--- src/rtl/slv_guard_cfg_pkg.sv ---
// Shared types and constants for the slave-guard configuration sequencer.
package slv_guard_cfg_pkg;

  localparam int unsigned AddrWidth = 32;
  localparam int unsigned DataWidth = 32;
  localparam int unsigned StrbWidth = DataWidth / 8;

  localparam logic [AddrWidth-1:0] EnableOffset = AddrWidth'(32'h0);
  localparam logic [AddrWidth-1:0] BudgetOffset = AddrWidth'(32'h4);
  localparam logic [AddrWidth-1:0] RegStride    = AddrWidth'(32'h4);

  localparam int unsigned          DefaultNumBudgets = 10;
  localparam logic [DataWidth-1:0] DefaultBudget     = 32'h0000_0100;
  localparam logic [DataWidth-1:0] DefaultEnable     = 32'h0000_0001;

  typedef enum logic [2:0] {
    ST_IDLE,
    ST_WR,
    ST_RD,
    ST_DONE,
    ST_ERR
  } state_e;

  typedef enum logic [1:0] {
    ERR_NONE     = 2'd0,
    ERR_BUS      = 2'd1,
    ERR_TIMEOUT  = 2'd2,
    ERR_MISMATCH = 2'd3
  } err_code_e;

  typedef struct packed {
    logic [AddrWidth-1:0] addr;
    logic                 write;
    logic [DataWidth-1:0] wdata;
    logic [StrbWidth-1:0] wstrb;
    logic                 valid;
  } reg_req_t;

  typedef struct packed {
    logic [DataWidth-1:0] rdata;
    logic                 error;
    logic                 ready;
  } reg_rsp_t;

  // Index 0 is the enable register; index k>0 is budget k-1.
  function automatic logic [AddrWidth-1:0] reg_addr(input logic [AddrWidth-1:0] base,
                                                    input logic [31:0]          idx);
    if (idx == 32'd0) return base + EnableOffset;
    return base + BudgetOffset + AddrWidth'((idx - 32'd1) * 32'(RegStride));
  endfunction

endpackage

--- src/rtl/slv_guard_cfg_timeout.sv ---
// Response wait counter: clears on request or ready, flags expiry on the last allowed cycle.
module slv_guard_cfg_timeout
  import slv_guard_cfg_pkg::*;
#(
  parameter int unsigned RspTimeout = 16
) (
  input  logic clk_i,
  input  logic rst_i,
  input  logic i_clr,
  input  logic i_cnt,
  output logic o_expire_c
);

  localparam int unsigned CntW = $clog2(RspTimeout + 1);

  logic [CntW-1:0] r_cnt;

  always_ff @(posedge clk_i) begin
    if (rst_i || i_clr) begin
      r_cnt <= '0;
    end else if (i_cnt && !o_expire_c) begin
      r_cnt <= r_cnt + CntW'(1);
    end
  end

  assign o_expire_c = i_cnt && (r_cnt == CntW'(RspTimeout - 1));

endmodule

--- src/rtl/slv_guard_cfg_seq.sv ---
// Reg-bus initiator that programs the slave guard: budgets first, enable last,
// with optional read-back verification and error reporting.
module slv_guard_cfg_seq
  import slv_guard_cfg_pkg::*;
#(
  parameter int unsigned          NumBudgets = DefaultNumBudgets,
  parameter logic [AddrWidth-1:0] BaseAddr   = '0,
  parameter bit                   VerifyEn   = 1'b1,
  parameter int unsigned          RspTimeout = 16,
  localparam int unsigned         IdxW       = $clog2(NumBudgets + 1)
) (
  input  logic                            clk_i,
  input  logic                            rst_i,
  input  logic                            start_i,
  input  logic [DataWidth-1:0]            enable_i,
  input  logic [DataWidth*NumBudgets-1:0] budgets_i,
  output reg_req_t                        reg_req_o,
  input  reg_rsp_t                        reg_rsp_i,
  output logic                            busy_o,
  output logic                            done_o,
  output logic                            error_o,
  output logic [IdxW-1:0]                 err_idx_o,
  output logic [1:0]                      err_code_o
);

  state_e               r_state;
  reg_req_t             r_req;
  logic [IdxW-1:0]      r_idx;
  logic [DataWidth-1:0] r_shadow [NumBudgets+1];
  logic                 r_busy;
  logic                 r_done;
  logic                 r_error;
  logic [IdxW-1:0]      r_err_idx;
  err_code_e            r_err_code;

  logic                 w_tmo_cnt;
  logic                 w_tmo_clr;
  logic                 w_expire_c;
  logic [AddrWidth-1:0] w_addr;
  logic [DataWidth-1:0] w_shadow;
  logic                 w_last_idx;
  logic [IdxW-1:0]      w_idx_next;

  assign w_tmo_cnt  = r_req.valid && !reg_rsp_i.ready;
  assign w_tmo_clr  = !w_tmo_cnt;
  assign w_addr     = reg_addr(BaseAddr, 32'(r_idx));
  assign w_shadow   = r_shadow[r_idx];
  assign w_last_idx = (r_idx == IdxW'(NumBudgets));
  assign w_idx_next = w_last_idx ? '0 : r_idx + IdxW'(1);

  slv_guard_cfg_timeout #(
    .RspTimeout (RspTimeout)
  ) u_timeout (
    .clk_i      (clk_i),
    .rst_i      (rst_i),
    .i_clr      (w_tmo_clr),
    .i_cnt      (w_tmo_cnt),
    .o_expire_c (w_expire_c)
  );

  // Each transaction: request issued one cycle, held until ready, then one idle cycle.
  always_ff @(posedge clk_i) begin
    if (rst_i) begin
      r_state    <= ST_IDLE;
      r_req      <= '0;
      r_idx      <= '0;
      r_busy     <= 1'b0;
      r_done     <= 1'b0;
      r_error    <= 1'b0;
      r_err_idx  <= '0;
      r_err_code <= ERR_NONE;
    end else begin
      r_done <= 1'b0;
      case (r_state)
        ST_IDLE: begin
          if (start_i) begin
            r_shadow[0] <= enable_i;
            for (int k = 0; k < int'(NumBudgets); k++) begin
              r_shadow[k+1] <= budgets_i[DataWidth*k +: DataWidth];
            end
            r_error    <= 1'b0;
            r_err_code <= ERR_NONE;
            r_busy     <= 1'b1;
            r_idx      <= IdxW'(1);
            r_state    <= ST_WR;
          end
        end
        ST_WR: begin
          if (!r_req.valid) begin
            r_req.addr  <= w_addr;
            r_req.write <= 1'b1;
            r_req.wdata <= w_shadow;
            r_req.wstrb <= '1;
            r_req.valid <= 1'b1;
          end else if (reg_rsp_i.ready) begin
            r_req <= '0;
            if (reg_rsp_i.error) begin
              r_state    <= ST_ERR;
              r_error    <= 1'b1;
              r_err_idx  <= r_idx;
              r_err_code <= ERR_BUS;
            end else if (VerifyEn) begin
              r_state <= ST_RD;
            end else if (r_idx == '0) begin
              r_state <= ST_DONE;
              r_done  <= 1'b1;
            end else begin
              r_idx <= w_idx_next;
            end
          end else if (w_expire_c) begin
            r_req      <= '0;
            r_state    <= ST_ERR;
            r_error    <= 1'b1;
            r_err_idx  <= r_idx;
            r_err_code <= ERR_TIMEOUT;
          end
        end
        ST_RD: begin
          if (!r_req.valid) begin
            r_req.addr  <= w_addr;
            r_req.write <= 1'b0;
            r_req.wdata <= '0;
            r_req.wstrb <= '0;
            r_req.valid <= 1'b1;
          end else if (reg_rsp_i.ready) begin
            r_req <= '0;
            if (reg_rsp_i.error || (reg_rsp_i.rdata != w_shadow)) begin
              r_state    <= ST_ERR;
              r_error    <= 1'b1;
              r_err_idx  <= r_idx;
              r_err_code <= reg_rsp_i.error ? ERR_BUS : ERR_MISMATCH;
            end else if (r_idx == '0) begin
              r_state <= ST_DONE;
              r_done  <= 1'b1;
            end else begin
              r_idx   <= w_idx_next;
              r_state <= ST_WR;
            end
          end else if (w_expire_c) begin
            r_req      <= '0;
            r_state    <= ST_ERR;
            r_error    <= 1'b1;
            r_err_idx  <= r_idx;
            r_err_code <= ERR_TIMEOUT;
          end
        end
        ST_DONE: begin
          r_busy  <= 1'b0;
          r_state <= ST_IDLE;
        end
        ST_ERR: begin
          r_busy  <= 1'b0;
          r_state <= ST_IDLE;
        end
        default: begin
          r_req   <= '0;
          r_busy  <= 1'b0;
          r_state <= ST_IDLE;
        end
      endcase
    end
  end

  assign reg_req_o  = r_req;
  assign busy_o     = r_busy;
  assign done_o     = r_done;
  assign error_o    = r_error;
  assign err_idx_o  = r_err_idx;
  assign err_code_o = r_err_code;

endmodule
--- config.mk ---
export PLATFORM = ihp-sg13g2
export DESIGN_NAME = slv_guard_cfg_seq
export DESIGN_NICKNAME = d
export VERILOG_FILES = /design/src/rtl/slv_guard_cfg_pkg.sv /design/src/rtl/slv_guard_cfg_timeout.sv /design/src/rtl/slv_guard_cfg_seq.sv
export SDC_FILE = /design/constraint.sdc
export NUM_CORES = 1
export LEC_CHECK = 0
export ABC_AREA = 1
export ABC_CLOCK_PERIOD_IN_PS = 3900
export BUFFER_PORTS_ARGS = -buffer_cell sg13g2_buf_1
export CAP_MARGIN = 10
export CORE_MARGIN = 24
export CORE_UTILIZATION = 51
export DETAILED_ROUTE_END_ITERATION = 10
export PLACE_DENSITY = 0.8
export SKIP_CTS_REPAIR_TIMING = 1
export SLEW_MARGIN = 20
export SYNTH_ARGS = -nofsm -noshare
export SYNTH_HDL_FRONTEND = slang
export SYNTH_SLANG_ARGS = --single-unit
--- constraint.sdc ---
create_clock -name clk_i -period 3.9 [get_ports clk_i]
set_clock_uncertainty 0.05 [all_clocks]
set_input_delay 0.78 -clock clk_i [delete_from_list [all_inputs] [get_ports clk_i]]
set_output_delay 0.78 -clock clk_i [all_outputs]
set_load 0.01 [all_outputs]
--- ihp-sg13g2_excerpts/config.mk ---
# From ihp-sg13g2/config.mk (excerpt)
# A value set with ?= is a default, which the design's own settings replace.
export DONT_USE_CELLS += \
sg13g2_lgcp_1 \
sg13g2_sighold \
sg13g2_slgcp_1 \
sg13g2_dfrbp_2
export CORE_MARGIN ?= 17.5
export PLACE_DENSITY ?= 0.65
export MIN_ROUTING_LAYER    ?= Metal2
export MAX_ROUTING_LAYER    ?= Metal5
--- ihp-sg13g2_excerpts/tech.lef ---
# From ihp-sg13g2/lef/sg13g2_tech.lef (excerpt)
LAYER Metal2
  TYPE ROUTING ;
  DIRECTION VERTICAL ;
  PITCH 0.48 ;
  WIDTH 0.20 ;
END Metal2
LAYER Metal3
  TYPE ROUTING ;
  DIRECTION HORIZONTAL ;
  PITCH 0.42 ;
  WIDTH 0.20 ;
END Metal3
LAYER Metal4
  TYPE ROUTING ;
  DIRECTION VERTICAL ;
  PITCH 0.48 ;
  WIDTH 0.20 ;
END Metal4
LAYER Metal5
  TYPE ROUTING ;
  DIRECTION HORIZONTAL ;
  PITCH 0.42 ;
  WIDTH 0.20 ;
END Metal5
# From ihp-sg13g2/lef/sg13g2_stdcell.lef (excerpt)
SITE CoreSite
  CLASS CORE ;
  SIZE 0.48 BY 3.78 ;
END CoreSite
--- ihp-sg13g2_excerpts/setRC.tcl ---
# From ihp-sg13g2/setRC.tcl (excerpt)
# Resistance in kohm and capacitance in pF, per um of wire. Final timing uses extracted values instead.
set_layer_rc -layer Metal2 -resistance 2.53519E-03 -capacitance 1.69121E-04
set_layer_rc -layer Metal3 -resistance 1.54329E-03 -capacitance 1.82832E-04
set_layer_rc -layer Metal4 -resistance 6.31424E-04 -capacitance 1.66454E-04
set_layer_rc -layer Metal5 -resistance 6.84051E-04 -capacitance 8.57431E-05
set_wire_rc -signal -resistance 2.07259E-03 -capacitance 1.73072E-04
set_wire_rc -clock -resistance 2.48603E-03 -capacitance 1.44812E-04
--- ihp-sg13g2_excerpts/cells.lib ---
/* Parts of the Liberty data used for synthesis and timing (excerpt, values as in the source). It
   holds, for a selection of cell families, the type with the most instances after synthesis of run
   1. It also covers part of the worst setup path after layout of run 1. Delay tables are given for
   some arcs of that path, cut to the rows and columns near its slews and loads. Where several
   tables fit an arc's edges, the slowest sets its delay; tables that set no delay on this path are
   left out. Everything else is left out. */
/* ihp-sg13g2/lib/sg13g2_stdcell_typ_1p20V_25C.lib */
library (sg13g2_stdcell_typ_1p20V_25C) {
  delay_model : table_lookup;
  capacitive_load_unit (1,pf);
  leakage_power_unit : "1pW";
  time_unit : "1ns";
  voltage_unit : "1V";
  input_threshold_pct_fall : 50;
  input_threshold_pct_rise : 50;
  nom_temperature : 25;
  nom_voltage : 1.2;
  output_threshold_pct_fall : 50;
  output_threshold_pct_rise : 50;
  slew_lower_threshold_pct_fall : 20;
  slew_lower_threshold_pct_rise : 20;
  slew_upper_threshold_pct_fall : 80;
  slew_upper_threshold_pct_rise : 80;
  operating_conditions (sg13g2_stdcell_typ_1p20V_25C) {
    process : 1;
    temperature : 25;
    voltage : 1.2;
  }
  lu_table_template (TIMING_DELAY_7x7ds1) {
    variable_1 : input_net_transition;
    variable_2 : total_output_net_capacitance;
  }
  cell (sg13g2_a21oi_2) {
    area : 14.5152;
    pin (Y) {
      direction : "output";
      function : "!((A1*A2)+B1)";
      timing () {
        related_pin : "B1";
        timing_sense : negative_unate;
        timing_type : combinational;
        when : "(A1 * !A2)";
        cell_rise (TIMING_DELAY_7x7ds1) {
          index_1 ("0.0186, 0.0966");
          index_2 ("0.001, 0.0468, 0.078");
          values ( \
            "0.0401992, 0.177198, 0.267732", \
            "0.0660543, 0.212434, 0.303201" \
          );
        }
      }
    }
    pin (A1) {
      direction : "input";
      capacitance : 0.00581304;
    }
    pin (A2) {
      direction : "input";
      capacitance : 0.00608028;
    }
    pin (B1) {
      direction : "input";
      capacitance : 0.00564011;
    }
  }
  cell (sg13g2_buf_1) {
    area : 7.2576;
    pin (X) {
      direction : "output";
      function : "A";
      timing () {
        related_pin : "A";
        timing_sense : positive_unate;
        timing_type : combinational;
        cell_rise (TIMING_DELAY_7x7ds1) {
          index_1 ("0.0186, 0.0966, 0.174, 0.3294, 0.6408");
          index_2 ("0.0234, 0.039, 0.0648");
          values ( \
            "0.115315, 0.158891, 0.230819", \
            "0.149228, 0.192875, 0.26469", \
            "0.170779, 0.214343, 0.286279", \
            "0.202704, 0.246186, 0.317797", \
            "0.249008, 0.292117, 0.363637" \
          );
        }
      }
    }
    pin (A) {
      direction : "input";
      capacitance : 0.00226339;
    }
  }
  cell (sg13g2_dfrbpq_1) {
    area : 48.9888;
    cell_leakage_power : 510.516;
    pin (Q) {
      direction : "output";
      function : "IQ";
    }
    pin (CLK) {
      direction : "input";
      capacitance : 0.00276968;
    }
    pin (D) {
      direction : "input";
      capacitance : 0.00141962;
    }
    pin (RESET_B) {
      direction : "input";
      capacitance : 0.00508666;
    }
    ff (IQ,IQN) {
      clear : "RESET_B'";
      clocked_on : "CLK";
      next_state : "D";
    }
  }
  cell (sg13g2_mux2_1) {
    area : 18.144;
    cell_leakage_power : 246.339;
    pin (X) {
      direction : "output";
      function : "(!S*A0)+(S*A1)";
    }
    pin (A0) {
      direction : "input";
      capacitance : 0.00278055;
    }
    pin (A1) {
      direction : "input";
      capacitance : 0.00288461;
    }
    pin (S) {
      direction : "input";
      capacitance : 0.00505031;
    }
  }
  cell (sg13g2_nand2_1) {
    area : 7.2576;
    cell_leakage_power : 81.2456;
    pin (Y) {
      direction : "output";
      function : "!(A*B)";
    }
    pin (A) {
      direction : "input";
      capacitance : 0.00288593;
    }
    pin (B) {
      direction : "input";
      capacitance : 0.00297812;
    }
  }
  cell (sg13g2_nand3_1) {
    area : 9.072;
    pin (Y) {
      direction : "output";
      function : "!(A*B*C)";
      timing () {
        related_pin : "C";
        timing_sense : negative_unate;
        timing_type : combinational;
        cell_rise (TIMING_DELAY_7x7ds1) {
          index_1 ("0.0186, 0.0966, 0.174");
          index_2 ("0.001, 0.0234");
          values ( \
            "0.0313866, 0.0958941", \
            "0.0617536, 0.139592", \
            "0.0792797, 0.175198" \
          );
        }
      }
    }
    pin (A) {
      direction : "input";
      capacitance : 0.00287977;
    }
    pin (B) {
      direction : "input";
      capacitance : 0.00300949;
    }
    pin (C) {
      direction : "input";
      capacitance : 0.00297917;
    }
  }
  cell (sg13g2_nor2_2) {
    area : 10.8864;
    pin (Y) {
      direction : "output";
      function : "!(A+B)";
      timing () {
        related_pin : "B";
        timing_sense : negative_unate;
        timing_type : combinational;
        cell_rise (TIMING_DELAY_7x7ds1) {
          index_1 ("0.0186, 0.0966");
          index_2 ("0.001, 0.0234");
          values ( \
            "0.0310609, 0.0993172", \
            "0.0515849, 0.133242" \
          );
        }
      }
    }
    pin (A) {
      direction : "input";
      capacitance : 0.00580332;
    }
    pin (B) {
      direction : "input";
      capacitance : 0.00560432;
    }
  }
}
# == The excerpt's cells in the synthesized netlist of run 1 ==
# synth_cell_usage
cell,count,area_um2
dfrbpq_1,447,21898.0
nand2_1,433,3142.5
mux2_1,281,5098.5
nand3_1,158,1433.4
buf_1,66,479.0
nor2_2,19,206.8
a21oi_2,7,101.6
types not in the excerpt (28),839,8585.4
all cells,2250,40945.3

# == Slew, load and delay along the final worst setup path of run 1 ==
# Loads are pin plus wire capacitance. Wire resistance can move a delay away from a plain table lookup.
# layout_path_start
path_kind,register to register
launch_clock_arrival_ns,0.2924
# layout_arcs
cell,arc,edge_in_out,input_wire_delay_ns,input_transition_ns,load_cap_pF,arc_delay_ns
dfrbpq_1,CLK to Q,rise to rise,0.0000,0.0267,0.0733,0.3627
buf_1,A to X,rise to rise,0.0021,0.3002,0.0362,0.2318
buf_1,A to X,rise to rise,0.0009,0.1539,0.0349,0.1970
buf_1,A to X,rise to rise,0.0006,0.1482,0.0374,0.2022
buf_1,A to X,rise to rise,0.0004,0.1583,0.0306,0.1863
nand2_1,A to Y,rise to fall,0.0004,0.1309,0.0079,0.0962
nand3_1,C to Y,fall to rise,0.0001,0.0725,0.0063,0.0699
nand2_1,B to Y,rise to fall,0.0001,0.0590,0.0133,0.1024
nor2_1,B to Y,fall to rise,0.0004,0.0890,0.0062,0.0895
nand2_2,A to Y,rise to fall,0.0000,0.0884,0.0237,0.1051
nand3_1,A to Y,fall to rise,0.0008,0.0896,0.0034,0.0560
nand2_1,B to Y,rise to fall,0.0000,0.0519,0.0143,0.1040
nor2_2,B to Y,fall to rise,0.0002,0.0924,0.0059,0.0683
nand2_1,B to Y,rise to fall,0.0001,0.0543,0.0038,0.0589
nor2_1,B to Y,fall to rise,0.0000,0.0368,0.0065,0.0742
nand2_1,A to Y,rise to fall,0.0001,0.0722,0.0109,0.0930
nor2_2,B to Y,fall to rise,0.0002,0.0791,0.0157,0.0985
nand2_2,A to Y,rise to fall,0.0002,0.0877,0.0244,0.1068
nand3_1,A to Y,fall to rise,0.0004,0.0914,0.0073,0.0706
buf_1,A to X,rise to rise,0.0000,0.0616,0.0442,0.1918
nor2_1,B to Y,rise to fall,0.0004,0.1850,0.0069,0.0825
a21oi_2,B1 to Y,fall to rise,0.0001,0.0567,0.0037,0.0611
nor2_1,B to Y,rise to fall,0.0000,0.0524,0.0045,0.0409
# layout_path_end
arrival_time_ns,3.0496
required_ns,4.0152
setup_slack_ns,0.9656

==> metrics, run 1 <==
status finished, final reports clean; Metal3 wire length 45200 um; Slew @ Worst Pin 0.352 ns; combinational power share 30.8%; worst path required time 4.02 ns; register area share after synthesis 53.5%; max-slew violation count 0; CP max FO 8; setup slack after layout 0.966 ns; CP Launch Type register; FMAX 0.341 GHz; CTS H-Tree Depth 3; CP Class reg2reg; Post-DRT Antenna Nets 0; die area 110000 um2; Sink Count 447; pin count of the biggest net entering global routing 9; Pwr Density 394 nW/um2; #FFs+latches synth 447; type of the tightest min-delay check reg2reg; gpl congestion 0.566; max-cap viol count 0; Flop pwr share 49.8%; NetSw 5650 uW; Ys Warns 6; DR vias 18200; CTS root buf buf_16; vias in the first global route 18800; fin cells 3277; Worst Setup End Kind register; RSZ-0062 raised after global routing no; worst-skew pair later-pin latency 0.29 ns; # diodes 0; number of vias per cell 5.56; total CTS buffers 65; P_int 13800 uW; post-DP HPWL 88000 um; Leak 2.16 uW; CTS tree built; Well Taps 0; switching share of total power 29.1%; Metal2 Wirelength 51600 um; # IOs 468; total power 19400 uW; Clock Pin Slew Worst Setup and Hold Paths 0.03 ns; initial antenna violation count 0; setup_tns 0 ns; CTS Buffer Depth 3; Final Critical Period 2.93 ns; fin crit share 75.2%; Max-slew headroom 86.0%; Die Span Y 331 um; library cells used by synthesis 35; placed cells 3211; Register Area 21900 um2; area taken by multi-input logic gates 15700 um2; DRT Pass-1 Iters 5; Area growth syn-to-layout 20.7%; Global Route Usage Sum 12.0%; core footprint 79200 um2; Util after Layout 62.4%; Routed WL per cell 31.6 um; Finish-stage setup viols 0; worst slack at placement 0.971 ns; First DRT Iteration DRCs 1332; Fin. Hold Viols 0; post-synthesis cell count 2250; die span in x 331 um; share of layout cells above drive strength 1 6.10%; Final Routed Wirelength 104000 um; total gr overflow 0; WL Metal4 6790 um; # DRC 0; fillers 3993; power share of the clock group 19.3%; Starting Density 51.7%; row count 74; # nets final 3667; max-fanout violation count 0; IO Port Bufs 467; Synth Cell Area 40900 um2; first-pass GRT wire length 149000 um; Worst VDD drop 10.8 mV; Avg Synthesized Cell Area 18.2 um2; CP Data Arrival Time 3.05 ns
-- Yosys cell counts --
library cell,n,area share [%]
a21o_1,15,0.47
a21oi_1,135,3.0
a21oi_2,7,0.25
a221oi_1,1,0.035
a22oi_1,8,0.21
and3_1,1,0.031
buf_1,66,1.2
buf_16,20,2.2
buf_2,11,0.24
buf_4,10,0.35
buf_8,37,2.1
dfrbpq_1,447,53
inv_1,126,1.7
inv_16,1,0.084
inv_2,1,0.018
inv_4,2,0.053
inv_8,3,0.13
mux2_1,281,12
nand2_1,433,7.7
nand2_2,86,2.3
nand2b_1,86,1.9
nand2b_2,4,0.14
nand3_1,158,3.5
nand3b_1,1,0.031
nand4_1,4,0.11
nor2_1,150,2.7
nor2_2,19,0.51
nor2b_1,43,0.95
nor2b_2,7,0.22
nor3_1,20,0.44
nor3_2,3,0.12
nor4_1,2,0.053
o21ai_1,58,1.3
tiehi,1,0.018
xnor2_1,3,0.11
-- power by group through the flow --
stage                     clock [uW]  sequential (uW)  combinational [uW]
after floorplan                    0             9410                4880
after global placement             0             9680                5770
after detailed placement           0             9740                5930
after CTS                       3780             9700                5980
after global routing            3940             9840                6640
final                           3760             9690                5990
-- registers in the layout, summed over array words and instances (netlist names), named ones only --
signal,flops
busy_o,1
done_o,1
err_code_o,2
err_idx_o,4
error_o,1
r_idx,4
r_shadow,352
r_state,3
reg_req_o,70
u_timeout.r_cnt,5
-- critical path, cell delays in order (launching register included) --
cell	delay [ns]
dfrbpq_1	0.36
buf_1	0.23
buf_1	0.20
buf_1	0.20
buf_1	0.19
nand2_1	0.10
nand3_1	0.07
nand2_1	0.10
nor2_1	0.09
nand2_2	0.11
nand3_1	0.06
nand2_1	0.10
nor2_2	0.07
nand2_1	0.06
nor2_1	0.07
nand2_1	0.09
nor2_2	0.10
nand2_2	0.11
nand3_1	0.07
buf_1	0.19
nor2_1	0.08
a21oi_2	0.06
nor2_1	0.04
-- metal layers --
layer | part of all wire (%) | vias up | global-route usage, %
Metal1 | - | 9321 | -
Metal5 | 0.0048 | - | 0
Metal3 | 44 | 629 | 18.8
Metal4 | 6.6 | 4 | 1.45
Metal2 | 50 | 8271 | 29.0
-- stage by stage --
stage	hold WS [ns]	instance area (um2)
global route	0.233	49400
finish	0.219	49400
detailed placement	0.216	46500
global placement	0.213	46500
CTS	0.223	49400
floorplan	0.209	44200
-- cell type report --
cell class,instances,area share (%)
clock inverter,1,0.0110
timing repair buffer,659,9.70
clock buffer,65,5.97
tie,447,6.56
inverter,133,1.63
sequential,447,44.3
multi-input combinational,1525,31.8
-- layout by cell type (no fill, tap or decap), types with 2 or more instances in the layout --
cell / instances
a21oi_1: 135
nand2_1: 433
inv_4: 2
nor2b_1: 43
nor2b_2: 7
buf_1: 657
xnor2_1: 3
nand3_1: 158
a21o_1: 15
nor4_1: 2
nand4_1: 4
dfrbpq_1: 447
buf_16: 65
inv_8: 3
a21oi_2: 7
nor3_2: 3
o21ai_1: 58
mux2_1: 281
tiehi: 447
nor2_2: 19
nor3_1: 20
inv_1: 127
nand2b_1: 86
nand2b_2: 4
a22oi_1: 8
nand2_2: 86
nor2_1: 150
-- final timing paths --
kind | depth (start not counted) | end | slack (ns) | startpoint
setup / recovery | 22 | err_idx_o[3] | 0.97 | register
hold / removal | 1 | reg_req_o[51] | 0.22 | reg_req_o[51]
setup reg to reg | 22 | err_idx_o[3] | 0.97 | register
hold reg to reg | 1 | reg_req_o[51] | 0.22 | reg_req_o[51]
-- cells by family (layout without fill, tap and decap cells) --
kind of cell,Yosys count,count (layout),share of synthesized area [%]
buffers and inverters,277,858,8.08
and+or+nand+nor,1017,1017,20.6
AOI/OAI and AO/OA,224,224,5.24
DFF,447,447,53.5
other,1,447,0.0177
muxes,281,281,12.5
xor gates and xnor gates,3,3,0.106
Power figures use the tool's default switching activity.
==> inputs of run 2 (changes only) <==
--- a/config.mk
+++ b/config.mk
@@ -6,7 +6,7 @@
 export NUM_CORES = 1
 export LEC_CHECK = 0
 export ABC_AREA = 1
-export ABC_CLOCK_PERIOD_IN_PS = 3900
+export ABC_CLOCK_PERIOD_IN_PS = 2900
 export BUFFER_PORTS_ARGS = -buffer_cell sg13g2_buf_1
 export CAP_MARGIN = 10
 export CORE_MARGIN = 24
==> constraint.sdc (replaced) <==
create_clock -name clk_i -period 2.9 [get_ports clk_i]
set_clock_uncertainty 0.05 [all_clocks]
set_input_delay 0.58 -clock clk_i [delete_from_list [all_inputs] [get_ports clk_i]]
set_output_delay 0.58 -clock clk_i [all_outputs]
set_load 0.01 [all_outputs]
==> run 2 against run 1 <==
  * Maximum frequency grew 11%
  * First-iteration DRC count rose by 3.4%
  * Global-route usage fell by 0.093 points
  * Non-clock buffer count rose by 17
==> metrics, run 2 (same netlist as run 1, synthesis figures left out) <==
Routed WL per cell 31.4 um; most frequent cells in the layout 653 x buf_1, 447 x tiehi, 446 x dfrbpq_1; fin area 49600 um2; first-pass GRT wire length 148000 um; commonest non-fill, non-tap cell in the layout buf_1; Pwr Density 529 nW/um2; initial antenna violation count 0; Cell Area, Placed 46700 um2; Global Route Usage Sum 11.9%; worst path required time 3.02 ns; Area growth syn-to-layout 21.2%; CP max FO 8; # IOs 468; fillers 3984; die area 110000 um2; largest register by flop count r_shadow; CP Class reg2reg; DRT Pass-1 Iters 6; Max-slew headroom 80.8%; post-DP HPWL 88100 um; RSZ-0062 raised after global routing no; First DRT Iteration DRCs 1377; max-slew violation count 0; CTS tree built; Well Taps 0; Largest register FFs 352; IO Port Bufs 467; fin cells 3294; Slew @ Worst Pin 0.481 ns; CTS Buffer Depth 3; status finished, final reports clean; Leak 2.16 uW; Fin. Hold Viols 0; setup_tns 0 ns; Worst VDD drop 12.8 mV; CP Data Arrival Time 2.76 ns; Die Span Y 331 um; fin crit share 91.1%; row count 74; max-fanout violation count 0; Metal3 wire length 44700 um; Starting Density 51.7%; worst-skew pair later-pin latency 0.29 ns; number of vias per cell 5.59; # nets final 3684; total CTS buffers 65; Finish-stage setup viols 0; # diodes 0; Final Routed Wirelength 103000 um; WL Metal4 7010 um; Final Critical Period 2.64 ns; CTS root buf buf_16; Worst Setup End Kind register; Clock Pin Slew Worst Setup and Hold Paths 0.03 ns; Fin Hold WS 0.220 ns; max-cap viol count 0; pin count of the biggest net entering global routing 9; DR vias 18400; core footprint 79200 um2; top sig layer Metal5; type of the tightest min-delay check reg2reg; CP Launch Type register; Metal2 Wirelength 51600 um; Post-DRT Antenna Nets 0; Sink Count 447; FMAX 0.378 GHz; CTS H-Tree Depth 3; # DRC 0; total gr overflow 0; die span in x 331 um; placed cells 3228; gpl congestion 0.565; share of layout cells above drive strength 1 6.74%; vias in the first global route 18600
[run 2: per-stage QoR]
step / setup slack [ns] / utilization, % / power [uW]
after global placement: 0.264 / 58.9 / 20900
after CTS: 0.165 / 62.7 / 26300
after floorplan: 1.13 / - / 19200
final: 0.257 / 62.7 / 26300
after detailed placement: 0.174 / 58.9 / 21200
after global routing: 0.0274 / 62.7 / 27600
[run 2: cell type report]
class / count / area [um2] / area share, %
clock buffer: 65 / 2950 / 5.94
tie: 447 / 3240 / 6.54
timing repair buffer: 676 / 5000 / 10.1
sequential: 447 / 21900 / 44.1
clock inverter: 1 / 5.44 / 0.0110
multi-input combinational: 1525 / 15700 / 31.7
inverter: 133 / 804 / 1.62
[run 2: final timing paths]
path                 startpoint             to  slack [ns]  cells after the start
hold / removal    reg_req_o[39]  reg_req_o[39]        0.22                      1
setup / recovery       register   err_idx_o[1]        0.26                     18
setup reg to reg       register   err_idx_o[1]        0.26                     18
hold reg to reg   reg_req_o[39]  reg_req_o[39]        0.22                      1
[run 2: power by group]
| part | switching (uW) | total (uW) | internal (uW) |
|---|---|---|---|
| clock | 1800 | 5060 | 3260 |
| sequential | 1060 | 13100 | 12000 |
| combinational | 4800 | 8150 | 3360 |
[run 2: worst max-delay path: stages (launching register included)]
cell,delay [ns]
dfrbpq_1,0.42
buf_1,0.29
buf_1,0.17
nor2_1,0.06
nor3_1,0.22
a21oi_1,0.08
nand2_1,0.07
nand2_1,0.14
nand3_1,0.11
nand2_1,0.09
nor2_1,0.08
nand3_1,0.12
nor2_2,0.10
nand2_2,0.10
nand3_1,0.07
buf_1,0.19
nor2_1,0.09
a21oi_2,0.06
nor2_1,0.03
[run 2: layer usage]
layer / GRT usage, % / vias up
Metal5: 0 / -
Metal4: 1.21 / 8
Metal3: 18.4 / 692
Metal2: 29.3 / 8340
Metal1: - / 9363
